File: config.mk
export PLATFORM = asap7
export DESIGN_NAME = ld_wb_sink
export DESIGN_NICKNAME = d
export VERILOG_FILES = /design/src/rtl/ld_wb_sink_pkg.sv /design/src/rtl/ld_wb_sink_wb_fifo.sv /design/src/rtl/ld_wb_sink.sv
export SDC_FILE = /design/constraint.sdc
export NUM_CORES = 1
export LEC_CHECK = 0
export ABC_CLOCK_PERIOD_IN_PS = 360
export BUFFER_PORTS_ARGS = -buffer_cell BUFx3_ASAP7_75t_R
export CAP_MARGIN = 20
export CORE_MARGIN = 1.2
export CORE_UTILIZATION = 60
export CORNER = TC
export DETAILED_ROUTE_END_ITERATION = 16
export MAX_ROUTING_LAYER = M5
export PLACE_DENSITY_LB_ADDON = 0.15
export SETUP_SLACK_MARGIN = 50.0
export SLEW_MARGIN = 20
export SYNTH_ARGS = -nofsm -noshare
export SYNTH_HDL_FRONTEND = slang
export SYNTH_SLANG_ARGS = --single-unit
File: constraint.sdc
# times in ps, capacitances in fF
create_clock -name clk -period 360 [get_ports clk]
set_input_delay 18 -clock clk [delete_from_list [all_inputs] [get_ports clk]]
set_output_delay 18 -clock clk [all_outputs]
set_load 1 [all_outputs]
File: src/rtl/ld_wb_sink_pkg.sv
// Shared definitions for the load-result writeback sink.
// Contents:
//   - default widths for the ROB index, physical register and load data
//   - wb_entry_t: one buffered load result at the default widths
//   - clog2: ceiling log2, used to size FIFO pointers and the occupancy count
package ld_wb_sink_pkg;

    localparam int IDX_W_DEF  = 6;
    localparam int PREG_W_DEF = 6;
    localparam int DATA_W_DEF = 16;

    typedef struct packed {
        logic [IDX_W_DEF-1:0]  indx;
        logic [PREG_W_DEF-1:0] preg;
        logic [DATA_W_DEF-1:0] data;
        logic                  reg_wrt;
    } wb_entry_t;

    function automatic int clog2(input int value);
        int r;
        r = 0;
        while ((1 << r) < value) r++;
        return r;
    endfunction

endpackage

File: src/rtl/ld_wb_sink_wb_fifo.sv
// Circular buffer for load results awaiting writeback.
// Ports:
//   clk, rst      clock, asynchronous active-high reset
//   i_flsh        discard every buffered entry; a same-cycle push is dropped
//   i_push_req    request to store i_wdata at the tail
//   i_wdata       entry to store
//   i_pop         consume the head entry (ignored when empty or flushing)
//   o_head        entry currently at the head
//   o_count       occupancy, 0..DEPTH
//   o_empty       occupancy is zero
//   o_ovf_err     sticky: a push arrived while full with no pop to make room
module ld_wb_sink_wb_fifo
    import ld_wb_sink_pkg::*;
#(
    parameter int DEPTH = 4,
    parameter int W     = 29
) (
    input  logic                  clk,
    input  logic                  rst,
    input  logic                  i_flsh,
    input  logic                  i_push_req,
    input  logic [W-1:0]          i_wdata,
    input  logic                  i_pop,
    output logic [W-1:0]          o_head,
    output logic [clog2(DEPTH):0] o_count,
    output logic                  o_empty,
    output logic                  o_ovf_err
);

    localparam int PTR_W = clog2(DEPTH);
    localparam int CNT_W = PTR_W + 1;

    logic [W-1:0]     r_mem [DEPTH];
    logic [PTR_W-1:0] r_head;
    logic [PTR_W-1:0] r_tail;
    logic [CNT_W-1:0] r_count;
    logic             r_ovf_err;

    logic w_full;
    logic w_pop;
    logic w_push;
    logic w_ovf;

    assign w_full  = (r_count == CNT_W'(DEPTH));
    assign o_empty = (r_count == '0);

    // A pop in the same cycle frees a slot, so a full FIFO can still accept.
    assign w_pop  = i_pop && !o_empty && !i_flsh;
    assign w_push = i_push_req && !i_flsh && (!w_full || w_pop);
    assign w_ovf  = i_push_req && !i_flsh && w_full && !w_pop;

    always_ff @(posedge clk or posedge rst) begin
        // NOTE: non-blocking assignments throughout sequential logic so every
        // register samples pre-edge values regardless of statement order.
        if (rst) begin
            r_head    <= '0;
            r_tail    <= '0;
            r_count   <= '0;
            r_ovf_err <= 1'b0;
        end else if (i_flsh) begin
            r_head  <= '0;
            r_tail  <= '0;
            r_count <= '0;
        end else begin
            if (w_push) r_tail <= r_tail + 1'b1;
            if (w_pop)  r_head <= r_head + 1'b1;
            case ({w_push, w_pop})
                2'b10:   r_count <= r_count + 1'b1;
                2'b01:   r_count <= r_count - 1'b1;
                default: r_count <= r_count;
            endcase
            if (w_ovf) r_ovf_err <= 1'b1;
        end
    end

    // NOTE: storage is deliberately not reset; the count gates every read, so
    // stale contents are never observed and the array can map to plain RAM.
    always_ff @(posedge clk) begin
        if (w_push) r_mem[r_tail] <= i_wdata;
    end

    assign o_head    = r_mem[r_head];
    assign o_count   = r_count;
    assign o_ovf_err = r_ovf_err;

endmodule

File: src/rtl/ld_wb_sink.sv
// Load-result writeback sink: buffers LSU load results, arbitrates for the
// shared register-file write port (ALU has priority), and drives the RF write
// and ROB completion strobes from registers.
// Ports:
//   clk, rst                       clock, asynchronous active-high reset
//   flsh                           discard buffered and in-flight results
//   vld_ld, indx_ld, phy_addr_ld,
//   data_ld, reg_wrt_ld            load result from the LSU
//   alu_wb_vld                     ALU owns the RF write port this cycle
//   rf_we, rf_waddr, rf_wdata      register file write
//   rob_cmpl_vld, rob_cmpl_indx    ROB completion
//   wb_full                        back-pressure to the LSU (one-slot skid)
//   ovf_err                        sticky overflow error
module ld_wb_sink
    import ld_wb_sink_pkg::*;
#(
    parameter int DEPTH  = 4,
    parameter int IDX_W  = IDX_W_DEF,
    parameter int PREG_W = PREG_W_DEF,
    parameter int DATA_W = DATA_W_DEF
) (
    input  logic              clk,
    input  logic              rst,
    input  logic              flsh,
    input  logic              vld_ld,
    input  logic [IDX_W-1:0]  indx_ld,
    input  logic [PREG_W-1:0] phy_addr_ld,
    input  logic [DATA_W-1:0] data_ld,
    input  logic              reg_wrt_ld,
    input  logic              alu_wb_vld,
    output logic              rf_we,
    output logic [PREG_W-1:0] rf_waddr,
    output logic [DATA_W-1:0] rf_wdata,
    output logic              rob_cmpl_vld,
    output logic [IDX_W-1:0]  rob_cmpl_indx,
    output logic              wb_full,
    output logic              ovf_err
);

    localparam int CNT_W = clog2(DEPTH) + 1;

    // Same layout as wb_entry_t, sized by this instance's parameters.
    typedef struct packed {
        logic [IDX_W-1:0]  indx;
        logic [PREG_W-1:0] preg;
        logic [DATA_W-1:0] data;
        logic              reg_wrt;
    } entry_t;

    entry_t           w_push_entry;
    entry_t           w_head;
    logic [CNT_W-1:0] w_count;
    logic             w_empty;
    logic             w_pop;

    logic              r_rf_we;
    logic [PREG_W-1:0] r_rf_waddr;
    logic [DATA_W-1:0] r_rf_wdata;
    logic              r_rob_cmpl_vld;
    logic [IDX_W-1:0]  r_rob_cmpl_indx;

    assign w_push_entry = '{indx: indx_ld, preg: phy_addr_ld,
                            data: data_ld, reg_wrt: reg_wrt_ld};

    ld_wb_sink_wb_fifo #(
        .DEPTH (DEPTH),
        .W     ($bits(entry_t))
    ) u_fifo (
        .clk        (clk),
        .rst        (rst),
        .i_flsh     (flsh),
        .i_push_req (vld_ld),
        .i_wdata    (w_push_entry),
        .i_pop      (w_pop),
        .o_head     (w_head),
        .o_count    (w_count),
        .o_empty    (w_empty),
        .o_ovf_err  (ovf_err)
    );

    // Completion-only heads never need the RF port, so the ALU cannot block
    // them; strict FIFO order still holds because only the head is examined.
    assign w_pop = !w_empty && !flsh && (!w_head.reg_wrt || !alu_wb_vld);

    assign wb_full = (w_count >= CNT_W'(DEPTH - 1));

    always_ff @(posedge clk or posedge rst) begin
        if (rst) begin
            r_rf_we         <= 1'b0;
            r_rf_waddr      <= '0;
            r_rf_wdata      <= '0;
            r_rob_cmpl_vld  <= 1'b0;
            r_rob_cmpl_indx <= '0;
        end else begin
            r_rf_we        <= w_pop && w_head.reg_wrt;
            r_rob_cmpl_vld <= w_pop;
            if (w_pop) begin
                r_rf_waddr      <= w_head.preg;
                r_rf_wdata      <= w_head.data;
                r_rob_cmpl_indx <= w_head.indx;
            end
        end
    end

    assign rf_we         = r_rf_we;
    assign rf_waddr      = r_rf_waddr;
    assign rf_wdata      = r_rf_wdata;
    assign rob_cmpl_vld  = r_rob_cmpl_vld;
    assign rob_cmpl_indx = r_rob_cmpl_indx;

endmodule

==> results of run 1 <==
==> per-layer routing <==
metal	global-route usage, %	share of wire (%)
M7	-	0
M6	-	0
M5	2.76	2.9
M4	2.19	12
M3	23.2	51
M2	24.8	34
==> critical path, stage by stage (launching register included) <==
cell,delay [ps]
DFFASRHQNx1,57
BUFx3,28
BUFx3,21
BUFx4,58
NAND2x1,34
OA211x2,31
OR3x1,17
OA21x2,21
==> placed cells by master (no fill, tap or decap) <==
master / n
OR2x2: 2
OA21x2: 33
AND3x1: 9
AO211x2: 1
BUFx3: 87
AO21x1: 108
CKINVDCx5p33: 1
AND2x2: 4
BUFx24: 3
OR3x1: 29
NAND2x1: 60
INVx2: 2
AO21x2: 10
INVx3: 6
BUFx4: 3
OR4x1: 3
BUFx6f: 4
AOI21x1: 3
NOR2x1: 4
OA211x2: 176
DFFHQNx1: 116
BUFx2: 65
AND4x1: 3
AOI211x1: 4
AND2x4: 1
BUFx4f: 1
BUFx10: 19
INVx1: 153
BUFx12f: 2
OAI21x1: 5
AND5x1: 4
TIEHIx1: 38
DFFASRHQNx1: 38
AO32x1: 1
==> layout make-up <==
class | instances | area share, %
clock buffers | 26 | 4.36
clock inverters | 6 | 0.542
inverters | 156 | 5.44
multi-input cells | 460 | 37.2
flip-flops and latches | 154 | 38.2
well taps | 98 | 2.26
tie cells | 38 | 1.31
repair buffers | 158 | 10.7
==> metrics by stage <==
stage,worst slack [ps],util [%],cell area (µm²)
floorplan,50.2,-,110
global placement,40.9,64.9,115
detailed placement,34.6,64.9,115
CTS,50.4,70.5,125
global route,47.7,71.3,126
finish,48.9,71.3,126
==> state kept, by name, indices dropped and copies added (netlist names) <==
| signal | cells |
|---|---|
| u_fifo.o_ovf_err | 1 |
| u_fifo.r_mem | 116 |
| rf_wdata | 16 |
| rob_cmpl_indx | 6 |
| rob_cmpl_vld | 1 |
| rf_we | 1 |
| u_fifo.o_count | 3 |
| u_fifo.r_tail | 2 |
| u_fifo.r_head | 2 |
| rf_waddr | 6 |
==> worst min path at each step <==
| stage | from | to | cells after the start | slack [ps] |
|---|---|---|---|---|
| after global routing | data_ld[4] | u_fifo.r_mem[2][5] | 4 | 0.09 |
| after floorplan | data_ld[3] | u_fifo.r_mem[0][4] | 3 | 46 |
| after CTS | indx_ld[1] | u_fifo.r_mem[1][24] | 4 | 0.1 |
| after global placement | u_fifo.r_mem[3][4] | u_fifo.r_mem[3][4] | 1 | 53 |
| after detailed placement | u_fifo.r_mem[3][4] | u_fifo.r_mem[3][4] | 1 | 53 |
| final | data_ld[13] | u_fifo.r_mem[0][14] | 4 | 4 |
==> cell families after synthesis <==
logic type / Yosys count / share of synthesized area, %
AO/OA/AOI/OAI: 341 / 33.5
other: 1 / 0.0403
flip-flops: 154 / 44.5
AND/OR/NAND/NOR: 119 / 9.84
buffers and inverters: 236 / 12.2
==> timing repair <==
item / CTS / global route
gates resized for setup: 0 / 6
setup buffers: 4 / 1
endpoints found under the hold margin: 160 / 37
setup endpoints to repair: 119 / 140
hold buffers: 46 / 16
pin swaps: 0 / 2
==> power groups by stage <==
| stage | clock network (W) | logic, W | registers (W) |
|---|---|---|---|
| 2_1_floorplan | 0 | 0.000831 | 0.00107 |
| 3_3_place_gp | 0 | 0.000944 | 0.00108 |
| 3_5_place_dp | 0 | 0.000961 | 0.00109 |
| 4_1_cts | 0.000527 | 0.000991 | 0.00107 |
| 5_1_grt | 0.000544 | 0.00105 | 0.00108 |
| 6_report | 0.000526 | 0.00100 | 0.00107 |
==> run metrics, run 1 <==
outcome=finished, final reports clean; Min-Delay Path Class=in2reg; CP max FO=56; final hold vios=0; crit path to=rf_wdata[10]; first-pass GRT wire length=3560 µm; Main synth FF type=DFFHQNx1; routed length on M3=1160 µm; clock root buffer=BUFx4; vias per cell=7.47; RSZ-0062 raised after global routing=yes; DRT M2 WL=774 µm; max-cap viol count=0; Vias=8188; GRT Total Usage=14.2%; Cell Pwr Density=20500 nW/µm²; final std cells w/o fill=1096; fin. max-slew vios=0; CTS clk-pin slew, worst paths=16 ps; Logic pwr share=38.7%; switching power of the nets=0.000797 W; WHS=3.66 ps; Register Area=48.2 µm²; R2R Path End=rf_wdata[10]; syn avg cell area=0.128 µm²; Setup CP Type=reg2reg; Pre-Repair DR Iteration Count=4; io pins=66; sw frac=30.7%; CP arrival=375 ps; Mapped Area=109 µm²; row count=49; H-tree levels=4; reg2reg start=u_fifo.r_head[0]; TNS Setup=0 ps; area fraction of the dominant cell type after synthesis=31.2%; starting density of the core=61.2%; Synth Register Bits=154; # DRC=0; area grow syn2layout=16.5%; leak pwr=114 nW; clock buffer depth=2; total CTS buffers=17; ys async rst share=24.7%; drt wl/cell=2.06 µm; worst skew pair latency=85 ps; clock sink count=154; Synth top cells by count=OA211x2 (176), INVx1 (154), DFFHQNx1 (116); Final period util=86.4%; Die ar.=251 µm²; DRT antenna net count=0; Seq/Total Area, Yosys=44.5%; GP Congestion=0.608; largest net degree at the start of global routing=71; initial drt markers=301; Core ar.=177 µm²; Final min period=311 ps; most frequent cell after synthesis=OA211x2; vias in the first global route=7624; Crit path required time=424 ps; FILL cells=901; grt total ovfl=0; Antenna Cells=0; Clock Skews=6.01 ps; Post-Syn Instances=851; Total Power=0.00259 W; Int Pwr=0.00180 W; layout cell share with drive strength beyond 1=42.1%; Synth Warn #=1; M4 wire len=267 µm; Clk pwr share=20.3%; Sequential Power Share=41.1%; Worst setup startpoint=u_fifo.r_head[0]; CTS tree=done; Setup crit start kind=register; DP Wirelength=1330 µm; worst IR drop on VDD=0.00633 V; Placed Instances=997; multi-input combinational cell area=47.0 µm²; post-synthesis cell type count=29; fin nets=1019; Slew @ Worst Pin=181 ps; final WL=2260 µm; Crit. End Element=register; biggest area consumer among synthesized cells=DFFHQNx1; FMAX=3210 MHz; FF-to-FF setup slack=49 ps; IO Port Bufs=65; Die Span Y=15.8 µm; Reg2Reg Depth=7; Die Width=15.8 µm; Setup Viol. Count Final=0; relative slew slack=43.6%; Area contributors post-synth=DFFHQNx1 (31%), OA211x2 (19%), DFFASRHQNx1 (13%)
(Power assumes the default switching activity.)
==> run 2, diff against run 1 <==
Settings changed: SETUP_SLACK_MARGIN 50.0 to default.
==> run 2 against run 1 <==
Routed wire length shrank 0.27%. Sequential cell count is the same. Non-clock buffer count shrank 5. Die area is the same. Critical path depth is the same. Count of clock-buffer cells in the layout is the same. Total power shrank 0.56%. Sequential share of layout area grew 0.20 points. First-iteration DRC count grew 7.6%. Critical endpoint is now u_fifo.r_mem[1][26]. Highest routed layer unchanged.
==> run metrics, run 2 (synthesis results as in run 1) <==
Largest register FFs=116; total CTS buffers=17; IO Port Bufs=65; Pre-Repair DR Iteration Count=4; FMAX=2930 MHz; initial drt markers=324; Setup CP Type=reg2reg; Die ar.=251 µm²; fin nets=1014; Core ar.=177 µm²; Setup crit start kind=register; fin. max-slew vios=0; GRT Total Usage=14.2%; Min-Delay Path Class=in2reg; Clock Skews=6.62 ps; clock sink count=154; io pins=66; DRT antenna net count=0; # DRC=0; largest register by flop count=u_fifo.r_mem; largest net degree at the start of global routing=71; worst skew pair latency=85 ps; Slew @ Worst Pin=180 ps; layout cell share with drive strength beyond 1=41.8%; Final min period=342 ps; drt wl/cell=2.07 µm; max-cap viol count=0; GP Congestion=0.608; leak pwr=113 nW; CTS clk-pin slew, worst paths=16 ps; clock buffer depth=2; Final period util=94.9%; RSZ-0062 raised after global routing=no; grt total ovfl=0; row count=49; DRT M2 WL=772 µm; H-tree levels=4; final WL=2260 µm; vias in the first global route=7599; WP buf/inv=2; starting density of the core=61.2%; CP max FO=56; Die Span Y=15.8 µm; worst IR drop on VDD=0.00619 V; Cell Pwr Density=20500 nW/µm²; most frequent cells in the layout=OA211x2 (176), INVx1 (153), DFFHQNx1 (116); vias per cell=7.49; CTS tree=done; Post-CTS Setup Bufs=0; Crit. End Element=register; final hold vios=0; Slowest-stage cell, CP=DFFASRHQNx1; first-pass GRT wire length=3550 µm; TNS Setup=0 ps; relative slew slack=43.7%; Setup Viol. Count Final=0; final design utilization=71.0%; FILL cells=904; area grow syn2layout=15.9%; CP top delay family=compound AO/OA/AOI/OAI gates; clock root buffer=BUFx4; DP Wirelength=1330 µm; outcome=finished, final reports clean; routed length on M3=1150 µm; CP arrival=419 ps; Crit path required time=437 ps; Max stage delay on crit path=88 ps; M4 wire len=267 µm; Vias=8176; Antenna Cells=0; Die Width=15.8 µm; CP Cell Sequence=AND2x4, AOI211x1, AO211x2, INVx3, BUFx6f, OA211x2, AO21x1; commonest non-fill, non-tap cell in the layout=OA211x2
## run 2: cell types whose count changed in the layout (fill, tap and decap cells not counted)
cell / before / now
BUFx12f: 2 / 0
BUFx3: 87 / 85
BUFx4: 3 / 1
BUFx10: 19 / 20
BUFx4f: 1 / 0
BUFx6f: 4 / 5
## run 2: cell type report
cell class	instances	area [µm²]	area share (%)
clock buffer	26	5.51	4.38
clock inverter	6	0.685	0.545
inverter	156	6.88	5.47
multi-input combinational	460	47.0	37.4
sequential	154	48.2	38.4
tap	98	2.86	2.27
tie	38	1.66	1.32
timing repair buffer	153	12.9	10.3
## run 2: path summary, 6_finish.rpt
kind | slack [ps] | depth (start not counted) | to | start
min reg2reg | 53 | 1 | u_fifo.r_mem[3][4] | u_fifo.r_mem[3][4]
max | 18 | 7 | u_fifo.r_mem[1][26] | u_fifo.r_head[0]
max reg2reg | 18 | 7 | u_fifo.r_mem[1][26] | u_fifo.r_head[0]
min | 3 | 4 | u_fifo.r_mem[0][14] | data_ld[13]
min in group asynchronous | 7 | 4 | rf_wdata[0] | rst
max in group asynchronous | 309 | 4 | rob_cmpl_indx[1] | rst
## run 2: report_power, final
part	internal (W)	switching, W
logic	0.000512	0.000472
clock network	0.000327	0.000199
registers	0.000948	0.000122
## run 2: worst register-to-register path: cells and delay by family, from the launching register on
| kind | cells | stage delay [ps] |
|---|---|---|
| buffers and inverters | 2 | 50 |
| AND/OR/NAND/NOR | 1 | 37 |
| AO/OA/AOI/OAI | 4 | 161 |
| flip-flops | 1 | 88 |
## run 2: per-stage QoR
step	hold slack [ps]	instances	worst slack (ps)	power [W]	area, µm²
floorplan	45.5	888	50.2	0.00190	110
global placement	52.6	997	40.9	0.00203	115
detailed placement	53.5	997	34.6	0.00205	115
CTS	0.144	1075	31.8	0.00258	125
global route	0.0927	1091	20.1	0.00266	126
finish	2.96	1091	18.3	0.00258	126
## run 2: routing by layer
metal | up-vias | share of wire (%) | track usage (%)
M4 | 56 | 12 | 2.19
M6 | 0 | 0 | -
M2 | 4400 | 34 | 24.7
M5 | 0 | 2.8 | 2.76
M3 | 587 | 51 | 23.2
M1 | 3133 | - | -
M7 | - | 0 | -
## run 2: timing repair
action,CTS,global route
hold buffers,46,16
endpoints found under the hold margin,160,37
resized for setup,0,0
==> run 3, diff against run 2 <==
Settings changed: ABC_AREA from default to 1, SYNTH_HIERARCHICAL from default to 1, SYNTH_MINIMUM_KEEP_SIZE from default to 0.
==> run 3 against run 2 <==
The flow now finishes with violations (negative setup slack). Combinational power decreased by 20%. Utilization is 3.9 points higher. Clock power is 8.2% higher. Count of clock-buffer cells in the layout shrank 1. Routed wire length is 8.0% lower. First-iteration DRC count shrank 51%. Die area is 1.0% higher. Sequential power shrank 17%. Hold slack better by 2.7 ps. Critical path type unchanged. Largest cell class is now multi-input combinational cells.
==> run metrics, run 3 <==
DRT antenna net count=0; vias per cell=6.73; Largest register FFs=116; Setup CP Type=reg2reg; Slew @ Worst Pin=178 ps; relative slew slack=44.4%; Vias=7306; TNS Setup=-8.20 ps; final std cells w/o fill=1086; FMAX=2760 MHz; Final period util=101%; CTS tree=done; clock sink count=154; Pre-Repair DR Iteration Count=3; Crit path required time=429 ps; leak pwr=114 nW; switching power of the nets=0.000706 W; Clock Skews=5.92 ps; CP Cell Sequence=INVx3, AO21x1, AO21x1, NAND2x1, NAND2x1, NAND2x2, INVx2, NAND2x2, AOI21x1, AND3x4, BUFx6f, NOR2x1, AO21x1; Int Pwr=0.00154 W; io pins=66; sw frac=31.4%; Placed Instances=944; Clk pwr share=25.3%; violated checks=negative setup slack; first-pass GRT wire length=3340 µm; Synth Warn #=33; CP arrival=431 ps; WHS=5.63 ps; Die Span Y=15.9 µm; Synth Register Bits=154; commonest non-fill, non-tap cell in the layout=AO21x1; Cell Pwr Density=16900 nW/µm²; fin nets=1009; setup ws final=-2.07 ps; IO Port Bufs=65; Area contributors post-synth=DFFHQNx1 (31%), AO21x1 (13%), DFFASRHQNx1 (13%); fin. max-slew vios=0; Worst setup startpoint=u_fifo/r_head[0]; RSZ-0062 raised after global routing=yes; Max stage delay on crit path=79 ps; worst skew pair latency=85 ps; post-synthesis cell type count=29; Mapped Area=110 µm²; Sequential Power Share=39.6%; GRT Total Usage=13.2%; Core ar.=178 µm²; Crit. End Element=register; biggest area consumer among synthesized cells=DFFHQNx1; starting density of the core=61.7%; Setup Viol. Count Final=9; largest net degree at the start of global routing=33; most frequent cell after synthesis=AO21x1; total CTS buffers=17; final hold vios=0; most used cell, CP=AO21x1; CTS clk-pin slew, worst paths=16 ps; CP top delay family=simple AND/OR/NAND/NOR gates; CP max FO=14; layout cell share with drive strength beyond 1=37.7%; grt total ovfl=0; Main synth FF type=DFFHQNx1; final WL=2080 µm; vias in the first global route=7054; row count=49; Die Width=15.9 µm; ys async rst share=24.7%; Logic pwr share=35.1%; clock buffer depth=2; DP Wirelength=1330 µm; Antenna Cells=0; GP Congestion=0.586; area fraction of the dominant cell type after synthesis=30.8%; Synth top cells by count=AO21x1 (167), NOR2x1 (123), DFFHQNx1 (116); H-tree levels=4; initial drt markers=159; WP buf/inv=3; Min-Delay Path Class=in2async; area grow syn2layout=21.3%; # DRC=0; syn avg cell area=0.143 µm²; Setup crit start kind=register; max-cap viol count=0; largest register by flop count=u_fifo/r_mem; drt wl/cell=1.91 µm; Seq/Total Area, Yosys=43.9%; most frequent cells in the layout=AO21x1 (167), NOR2x1 (120), DFFHQNx1 (116); Final min period=362 ps; reg2reg start=u_fifo/r_head[0]; outcome=finished, violations left; Die ar.=254 µm²; Slowest-stage cell, CP=DFFASRHQNx1; FILL cells=857; worst IR drop on VDD=0.00721 V; clock root buffer=BUFx4; Post-Syn Instances=769
==> run 3: cell count changes in the layout (fill, tap and decap cells not counted), sizes merged, moves of 4 or more <==
cell    previous run  this run
BUF              179       231
AO21             118       238
AOI211             4         0
AND5               4         0
NOR2               4       126
OR3               29         0
OA21              33         2
NAND3              0        29
OA211            176         0
OAI21              5        33
NAND2             60        64
INV              161        55
==> run 3: path summary, 6_finish.rpt <==
check,endpoint,slack [ps],depth (start not counted)
setup / recovery,u_fifo/r_mem[3][3],-2,13
hold / removal,rf_waddr[5],6,6
setup reg to reg,u_fifo/r_mem[3][3],-2,13
min in group clk,u_fifo/r_mem[1][17],9,5
hold reg to reg,rf_wdata[3],66,3
max in group asynchronous,rf_wdata[11],267,8
==> run 3: logic make-up (layout without fill, tap and decap cells) <==
kind of cell	after synthesis	after routing	synth area share, %
AO/OA/AOI/OAI	277	277	24.0
flip-flops	154	154	43.9
buffers and inverters	104	287	8.71
AND/OR/NAND/NOR	231	231	23.1
XOR/XNOR	1	1	0.146
other	2	38	0.0796
==> run 3: per-stage QoR <==
stage	worst slack [ps]	utilization (%)	instance area [µm²]	power (W)
detailed placement	-2.66	65.6	117	0.00166
finish	-2.07	74.9	133	0.00225
global placement	8.73	65.6	117	0.00165
global route	-10.6	74.9	133	0.00232
floorplan	-45.0	-	112	0.00154
CTS	-1.39	73.6	131	0.00224
==> run 3: metal layers <==
| metal | vias to the layer above | part of all wire (%) | GRT usage [%] | wire (µm) |
|---|---|---|---|---|
| M1 | 2893 | - | - | - |
| M2 | 4001 | 38 | 22.9 | 787 |
| M3 | 363 | 51 | 21.3 | 1060 |
| M4 | 49 | 8.3 | 2.53 | 172 |
| M5 | 0 | 2.5 | 2.54 | 52 |
| M6 | 0 | 0 | - | 0 |
| M7 | - | 0 | - | 0 |
==> run 3: cell type report <==
type | instances | area, µm² | area share, %
multi-input combinational | 509 | 52.6 | 39.5
sequential | 154 | 48.2 | 36.2
timing repair buffer | 206 | 18.7 | 14.1
clock buffer | 25 | 5.95 | 4.47
tap | 98 | 2.86 | 2.15
inverter | 49 | 2.32 | 1.74
tie | 38 | 1.66 | 1.25
clock inverter | 7 | 0.860 | 0.646
==> run 3: timing repair <==
item                                    in CTS  in global routing
pin swaps                                    0                  6
setup buffers                                2                  2
endpoints found under the setup margin      27                 85
gates cloned                                 0                  3
hold buffers                                99                  2
resized for setup                            0                 24
hold endpoints to repair                   158                  6
==> run 3: power by group through the flow <==
stage               combinational (W)  sequential, W  clock (W)
floorplan                    0.000651       0.000892          0
global placement             0.000746       0.000902          0
detailed placement           0.000758       0.000905          0
CTS                          0.000782       0.000890   0.000571
global route                 0.000829       0.000900   0.000588
finish                       0.000790       0.000892   0.000569
==> run 3: worst reg2reg max path, stage delays in order, from the launching register on <==
cell and delay (ps):
DFFASRHQNx1 79, INVx3 17, AO21x1 25, AO21x1 23, NAND2x1 17, NAND2x1 18
NAND2x2 14, INVx2 12, NAND2x2 13, AOI21x1 25, AND3x4 42, BUFx6f 30
NOR2x1 18, AO21x1 17
